`config.mk`:
```
export PLATFORM = asap7
export DESIGN_NAME = keypad_scanner
export DESIGN_NICKNAME = d
export VERILOG_FILES = /design/src/rtl/keypad_scanner.sv
export SDC_FILE = /design/constraint.sdc
export NUM_CORES = 1
export LEC_CHECK = 0
export BUFFER_PORTS_ARGS = -buffer_cell BUFx3_ASAP7_75t_R
export CORE_AREA = 1 1 9.8 6.5
export CORNER = BC
export CTS_BUF_LIST = BUFx4_ASAP7_75t_R
export DETAILED_ROUTE_END_ITERATION = 10
export DIE_AREA = 0 0 10.8 7.5
export PLACE_DENSITY = 0.9
export SLEW_MARGIN = 20
export SYNTH_ARGS = -nofsm -noshare
export SYNTH_HDL_FRONTEND = slang
export SYNTH_SLANG_ARGS = --single-unit
```
`constraint.sdc`:
```
# times in ps, capacitances in fF
create_clock -name clk -period 269 [get_ports clk]
set_input_delay 13.45 -clock clk [delete_from_list [all_inputs] [get_ports clk]]
set_output_delay 13.45 -clock clk [all_outputs]
set_load 2 [all_outputs]
```
`src/rtl/keypad_scanner.sv`:
```
// Matrix keypad scanner: column strobe, row sync, debounce FSM and valid/ready event output.
// Define KEYPAD_REPEAT_EN to re-emit a held key every REPEAT_DLY dwells.
module keypad_scanner #(
    parameter int ROWS       = 4,
    parameter int COLS       = 4,
    parameter int SCAN_DIV   = 1000,
    parameter int DEBOUNCE   = 4,
    parameter int REPEAT_DLY = 250,
    localparam int KW        = $clog2(ROWS*COLS)
) (
    input  logic            clk,
    input  logic            rst,
    input  logic [ROWS-1:0] row,
    output logic [COLS-1:0] col,
    output logic [KW-1:0]   key_code,
    output logic            key_valid,
    input  logic            key_ready,
    output logic            key_held,
    output logic            overrun
);
    localparam int RIW = (ROWS > 1) ? $clog2(ROWS) : 1;
    localparam int CIW = (COLS > 1) ? $clog2(COLS) : 1;
    localparam int TW  = (SCAN_DIV > 1) ? $clog2(SCAN_DIV) : 1;
    localparam logic [3:0] DB = 4'(DEBOUNCE);

    typedef enum logic [1:0] {S_SCAN, S_DEBOUNCE, S_HELD, S_RELEASE} state_t;

    state_t          state, state_nxt;
    logic [ROWS-1:0] row_s1, row_s2;
    logic [TW-1:0]   tick_cnt;
    logic            tick;
    logic [CIW-1:0]  col_idx, col_idx_nxt, col_adv;
    logic [RIW-1:0]  cap_row, cap_row_nxt, low_idx;
    logic [3:0]      deb_cnt, deb_cnt_nxt;
    logic            any_low, emit;
    logic [KW-1:0]   emit_code;
`ifdef KEYPAD_REPEAT_EN
    localparam int RPW = $clog2(REPEAT_DLY + 1);
    logic [RPW-1:0]  rpt_cnt, rpt_cnt_nxt;
`endif

    always_ff @(posedge clk or posedge rst) begin
        if (rst) begin
            row_s1 <= '1;
            row_s2 <= '1;
        end else begin
            row_s1 <= row;
            row_s2 <= row_s1;
        end
    end

    always_ff @(posedge clk or posedge rst) begin
        if (rst) tick_cnt <= '0;
        else     tick_cnt <= tick ? '0 : tick_cnt + TW'(1);
    end
    assign tick = (tick_cnt == TW'(SCAN_DIV - 1));

    // Lowest-numbered active row wins when several are low together.
    always_comb begin
        low_idx = '0;
        for (int i = ROWS - 1; i >= 0; i--)
            if (!row_s2[i]) low_idx = RIW'(i);
    end

    assign any_low   = ~&row_s2;
    assign col_adv   = (col_idx == CIW'(COLS - 1)) ? '0 : col_idx + CIW'(1);
    assign emit_code = KW'(cap_row_nxt) * KW'(COLS) + KW'(col_idx);

    always_ff @(posedge clk or posedge rst) begin
        if (rst) begin
            state   <= S_SCAN;
            col_idx <= '0;
            cap_row <= '0;
            deb_cnt <= '0;
`ifdef KEYPAD_REPEAT_EN
            rpt_cnt <= '0;
`endif
        end else begin
            state   <= state_nxt;
            col_idx <= col_idx_nxt;
            cap_row <= cap_row_nxt;
            deb_cnt <= deb_cnt_nxt;
`ifdef KEYPAD_REPEAT_EN
            rpt_cnt <= rpt_cnt_nxt;
`endif
        end
    end

    always_comb begin
        state_nxt   = state;
        col_idx_nxt = col_idx;
        cap_row_nxt = cap_row;
        deb_cnt_nxt = deb_cnt;
        emit        = 1'b0;
`ifdef KEYPAD_REPEAT_EN
        rpt_cnt_nxt = rpt_cnt;
`endif
        if (tick) begin
            case (state)
                S_SCAN: begin
                    if (any_low) begin
                        cap_row_nxt = low_idx;
                        if (DB == 4'd1) begin
                            emit        = 1'b1;
                            state_nxt   = S_HELD;
                            deb_cnt_nxt = '0;
                        end else begin
                            state_nxt   = S_DEBOUNCE;
                            deb_cnt_nxt = 4'd1;
                        end
                    end else begin
                        col_idx_nxt = col_adv;
                    end
                end
                S_DEBOUNCE: begin
                    if (!row_s2[cap_row]) begin
                        if (deb_cnt + 4'd1 == DB) begin
                            emit        = 1'b1;
                            state_nxt   = S_HELD;
                            deb_cnt_nxt = '0;
                        end else begin
                            deb_cnt_nxt = deb_cnt + 4'd1;
                        end
                    end else begin
                        deb_cnt_nxt = '0;
                        state_nxt   = S_SCAN;
                        col_idx_nxt = col_adv;
                    end
                end
                S_HELD: begin
                    if (row_s2[cap_row]) begin
                        if (DB == 4'd1) begin
                            state_nxt   = S_SCAN;
                            col_idx_nxt = col_adv;
                            deb_cnt_nxt = '0;
                        end else begin
                            state_nxt   = S_RELEASE;
                            deb_cnt_nxt = 4'd1;
                        end
                    end
`ifdef KEYPAD_REPEAT_EN
                    else if (rpt_cnt == RPW'(REPEAT_DLY - 1)) begin
                        emit        = 1'b1;
                        rpt_cnt_nxt = '0;
                    end else begin
                        rpt_cnt_nxt = rpt_cnt + RPW'(1);
                    end
`endif
                end
                S_RELEASE: begin
                    if (row_s2[cap_row]) begin
                        if (deb_cnt + 4'd1 == DB) begin
                            state_nxt   = S_SCAN;
                            col_idx_nxt = col_adv;
                            deb_cnt_nxt = '0;
                        end else begin
                            deb_cnt_nxt = deb_cnt + 4'd1;
                        end
                    end else begin
                        state_nxt   = S_HELD;
                        deb_cnt_nxt = '0;
                    end
                end
                default: state_nxt = S_SCAN;
            endcase
        end
`ifdef KEYPAD_REPEAT_EN
        if (state_nxt != S_HELD) rpt_cnt_nxt = '0;
`endif
    end

    // Column drive follows the next index so col and col_idx stay aligned.
    always_ff @(posedge clk or posedge rst) begin
        if (rst) col <= '1;
        else     col <= ~(COLS'(1) << col_idx_nxt);
    end

    always_ff @(posedge clk or posedge rst) begin
        if (rst) begin
            key_code  <= '0;
            key_valid <= 1'b0;
            key_held  <= 1'b0;
            overrun   <= 1'b0;
        end else begin
            overrun  <= 1'b0;
            key_held <= (state_nxt == S_HELD) || (state_nxt == S_RELEASE);
            if (key_valid && key_ready) key_valid <= 1'b0;
            // A pending event is never overwritten; the new one is dropped instead.
            if (emit) begin
                if (key_valid) begin
                    overrun <= 1'b1;
                end else begin
                    key_valid <= 1'b1;
                    key_code  <= emit_code;
                end
            end
        end
    end
endmodule

```
---- Yosys cells after proc, flatten, opt, wreduce, memory -nomap -nowiden ----
Index checks and enable logic that the tools add are counted.
storage, ports and cells
  logic and storage cells ................. 76
  bits in registers ....................... 39
  output and inout port bits .............. 11
cells by class
  $lt $le $gt $ge ......................... 1
  mux-type cells .......................... 40
  bitwise operators ....................... 2
  add/sub/neg operators ................... 4
  equal/unequal tests ..................... 10
  reductions and logical operators ........ 6
  shift operators ......................... 1
operators with widths
  kind                                                        number
  two-way mux 2 bit                                           20
  two-way mux 4 bit                                           5
  one-hot mux 4 bit (4 select lines)                          1
  adder 10 x 1 -> 10 bit, second input constant               1
  == test 10 bit, second input constant                       1
  == test 2 bit, second input constant                        5
  two-way mux 1 bit                                           10
  two-way mux 10 bit                                          1
  one-hot mux 2 bit (4 select lines)                          1
  one-hot mux 2 bit (3 select lines)                          1
  adder 4 x 1 -> 4 bit, second input constant                 1
  adder 4 x 2 -> 4 bit                                        1
  == test 4 x 3 -> 1 bit, second input constant               1
  inequality test 2 bit, second input constant                2
  NOT 4 bit                                                   1
  AND reduction 4 bit                                         1
  left shift 1 x 2 -> 4 bit, first input constant             1
  less-than comparator 2 x 3 -> 1 bit, second input constant  1
  AND reduction 3 bit                                         1
  adder 2 x 1 -> 2 bit, second input constant                 1
  binary-select mux 1 bit (select 2 bit)                      1
  == test 2 x 1 -> 1 bit, second input constant               1
  zero test 2 bit                                             1
  AND reduction 2 bit                                         1
  3 further kinds                                             3

---- Depth between registers and ports, before layout ----
  depth in word-level cells ............... 8
  mapped depth ............................ 8
  mapped depth without buffers ............ 6

---- Worst setup path after synthesis ----
No wires, ideal clock.
  path kind ............................... register -> register
  start ................................... register tick_cnt[5]
  end ..................................... register key_code[1]
  stages on the path, launching flop included .. 9
  setup time .............................. 14.7 ps
  required time ........................... 254.3 ps
  arrival time ............................ 228.6 ps
  path buffers ............................ 2
  slack ................................... 25.7 ps
  cells stage by stage .................... DFFASRHQNx1 > OR4x1 > OR5x1 > BUFx6f > OR2x6 > OR4x1 > BUFx6f > NAND2x1 > OA21x2
between the ends
  longest elaborated chain between the ends .. 3
ends and longest elaborated chain
  element                        RTL line  RTL
  from (decl)                    30        logic [TW-1:0] tick_cnt;
  from (signal assigned)         54        else tick_cnt <= tick ? '0 : tick_cnt + TW'(1);
  == test 10 bit                 56        assign tick = (tick_cnt == TW'(SCAN_DIV - 1));
  two-way mux 1 bit              98        if (tick) begin
  AND reduction 2 bit (no line)  n/a
  to (signal assigned)           194       key_code <= emit_code;
  to (decl)                      15        output logic [KW-1:0] key_code,
No other way between the ends.
A chain may end at the register's enable or synchronous reset.

---- Worst setup path in the final report ----
  start ................................... register tick_cnt[7]
  end ..................................... register key_code[0]
Same word-level chain as after synthesis.

==> metrics.csv <==
metric,value,unit
"area leader, netlist",DFFASRHQNx1,
Hold Slack,3.395,ps
achievable clock frequency,3.991,GHz
slew of the pin with the lowest slew margin,125.4,ps
total track usage,0.07481,
Core ar.,47.24,sq um
share of cells above drive strength 1,0.3307,
CTS tree,done,
Clock transition at path regs,18,ps
n_diodes,0,
Syn. warnings,1,
Detailed Routing Iterations Pass 1,3,
WL final,457,um
status,"finished, final reports clean",
vias in the first global route,1720,
power density over the cells,8679,nW/um^2
post-route setup TNS,0,ps
Most used DFF post-synth,DFFASRHQNx1,
non-filler instance count after layout,294,
syn avg cell area,0.1535,sq um
Die ar.,81.00,sq um
Synth area leaders,"DFFASRHQNx1 (54%), OA21x2 (6.1%), INVx1 (5.0%)",
sequential area share after synthesis,0.5364,
die span in y,7.500,um
HPWL after DPL,344.5,um
clock skew,2.437,ps
crit start category,flop,
pin count of the biggest net entering global routing,18,
Hold Crit Class,in -> reg,
WP data arrival,280,ps
number of port buffers,17,
"worst slack, placed",22.25,ps
period utilisation layout,0.9315,
H-tree levels,2,
fin crit period,250.6,ps
post-synthesis compound-gate area fraction,0.1455,
Clock Sinks,38,
via count,1809,
DR vias/cell,6.153,
Final #Nets,260,
RSZ-0062 raised after global routing,no,
Final WS setup,18.43,ps
CTS Buf Count,5,
Ports,18,
Unique masters post-synth,25,
worst skew pair latency,42,ps
MaxCap Viol Count,0,
Clock Tree Buf Depth,2,
critical path capture point type,flop,
final setup vio count,0,
post-synthesis sequential element count,38,
area of the multi-input gates,10.61,sq um
Placement Cell Area,31.13,sq um
Lkg Pwr,16.56,nW
Clock Root Buffer,BUFx4,
Synth async-reset ratio,1.000,
GR Overflow Total,0,
number of remaining DRC errors,0,
adder-cell area share of the yosys netlist,0,
Layout Utilization,0.6988,
global-route wire length before repair,771,um
most frequent cells in the layout,"DFFASRHQNx1 (38), TIEHIx1 (38), INVx1 (31), BUFx3 (22)",
synthesized cell area,26.86,sq um
Setup Crit Path Kind,reg -> reg,
die extent in x,10.80,um
gpl congestion,0.5363,
XOR/XNOR Fraction of Synth Area,0.03583,
post-synth top area share,0.5364,
Initial Utilization,0.5685,
final slew viol count,0,
Slew HR,0.6081,
Register Area,14.41,sq um
postcts setup bufs,0,
post-cts resize count,0,
CTS Hold Buffers Added,16,
Placed Instances,270,
total power,0.2865,mW
"antenna viol nets, final",0,
Critical Path RT,298,ps
Gate Count Post-Synth,175,
Layout area overhead,22.91,%
average wire per standard cell,1.554,um
DRT iter0 DRCs,58,
CP max FO,9,
VDD IR-drop max,2707,uV
Final Cell Area,33.01,sq um
fraction of the mapped netlist area in simple logic gates,0.2139,
Fill cells,247,
largest family of logic cells by synthesized area,simple AND/OR/NAND/NOR gates,
final hold viol count,0,
FP Rows,20,
synthesized netlist by cell type, types with 2 or more instances:
cell,instances
DFFASRHQNx1,38
INVx1,31
OA21x2,16
NAND2x1,11
OAI21x1,9
OR3x1,9
OR4x1,9
AND2x2,6
NOR2x1,6
OR2x2,6
OR5x1,6
AO21x1,4
XOR2x2,4
AND3x1,3
OA211x2,3
AND4x1,2
BUFx2,2
BUFx6f,2
XNOR2x2,2
power by group:
part	switching [mW]	leakage, nW	internal (mW)
clock	0.0730	0.511	0.0497
sequential	0.00168	4.13	0.139
combinational	0.0142	11.9	0.00928
sequential cells by signal, indices dropped and copies added, names as in the netlist:
signal,flops
col_idx,2
deb_cnt,4
tick_cnt,10
cap_row,2
row_s2,4
key_valid,1
row_s1,4
key_code,4
col,4
key_held,1
overrun,1
state,1
critical path: stages (launching register included):
cell	delay (ps)
DFFASRHQNx1	54
OR4x1	39
OR5x1	38
OR2x6	21
OR4x1	50
NAND2x1	16
OA21x2	17
worst paths after layout:
kind	endpoint	start	slack [ps]	depth (start not counted)
setup reg to reg	key_code[0]$_DFFE_PP0P_	tick_cnt[7]$_DFF_PP0_	18	6
min in group asynchronous	tick_cnt[7]$_DFF_PP0_	rst	9	3
max in group asynchronous	deb_cnt[3]$_DFFE_PP0P_	rst	194	4
hold / removal	row_s1[2]$_DFF_PP1_	row[2]	3	4
hold reg to reg	row_s2[2]$_DFF_PP1_	row_s1[2]$_DFF_PP1_	31	1
setup / recovery	key_code[0]$_DFFE_PP0P_	tick_cnt[7]$_DFF_PP0_	18	6
logic make-up (layout without fill, tap and decap cells):
group / Yosys count / in the layout
compound gates: 35 / 35
xor+xnor: 6 / 6
buf+inv: 35 / 77
flops: 38 / 38
other cells: 1 / 38
simple gates: 60 / 60
cell type report:
cell class	instances	area share
inverters	31	0.04108
well taps	40	0.03534
clock inverters	3	0.006184
tie cells	38	0.05035
repair buffers	38	0.09364
clock buffers	5	0.01546
multi-input cells	101	0.3216
flip-flops and latches	38	0.4364
metal layers:
| metal | GRT usage | vias up | wire length, um |
|---|---|---|---|
| M1 | - | 701 | - |
| M2 | 0.1794 | 966 | 165 |
| M3 | 0.1396 | 125 | 217 |
| M7 | 0 | - | 0 |
| M6 | 0 | 0 | 0 |
| M4 | 0.03249 | 17 | 65 |
| M5 | 0.01933 | 0 | 8 |
No activity file was read; power rests on OpenSTA's default activity.
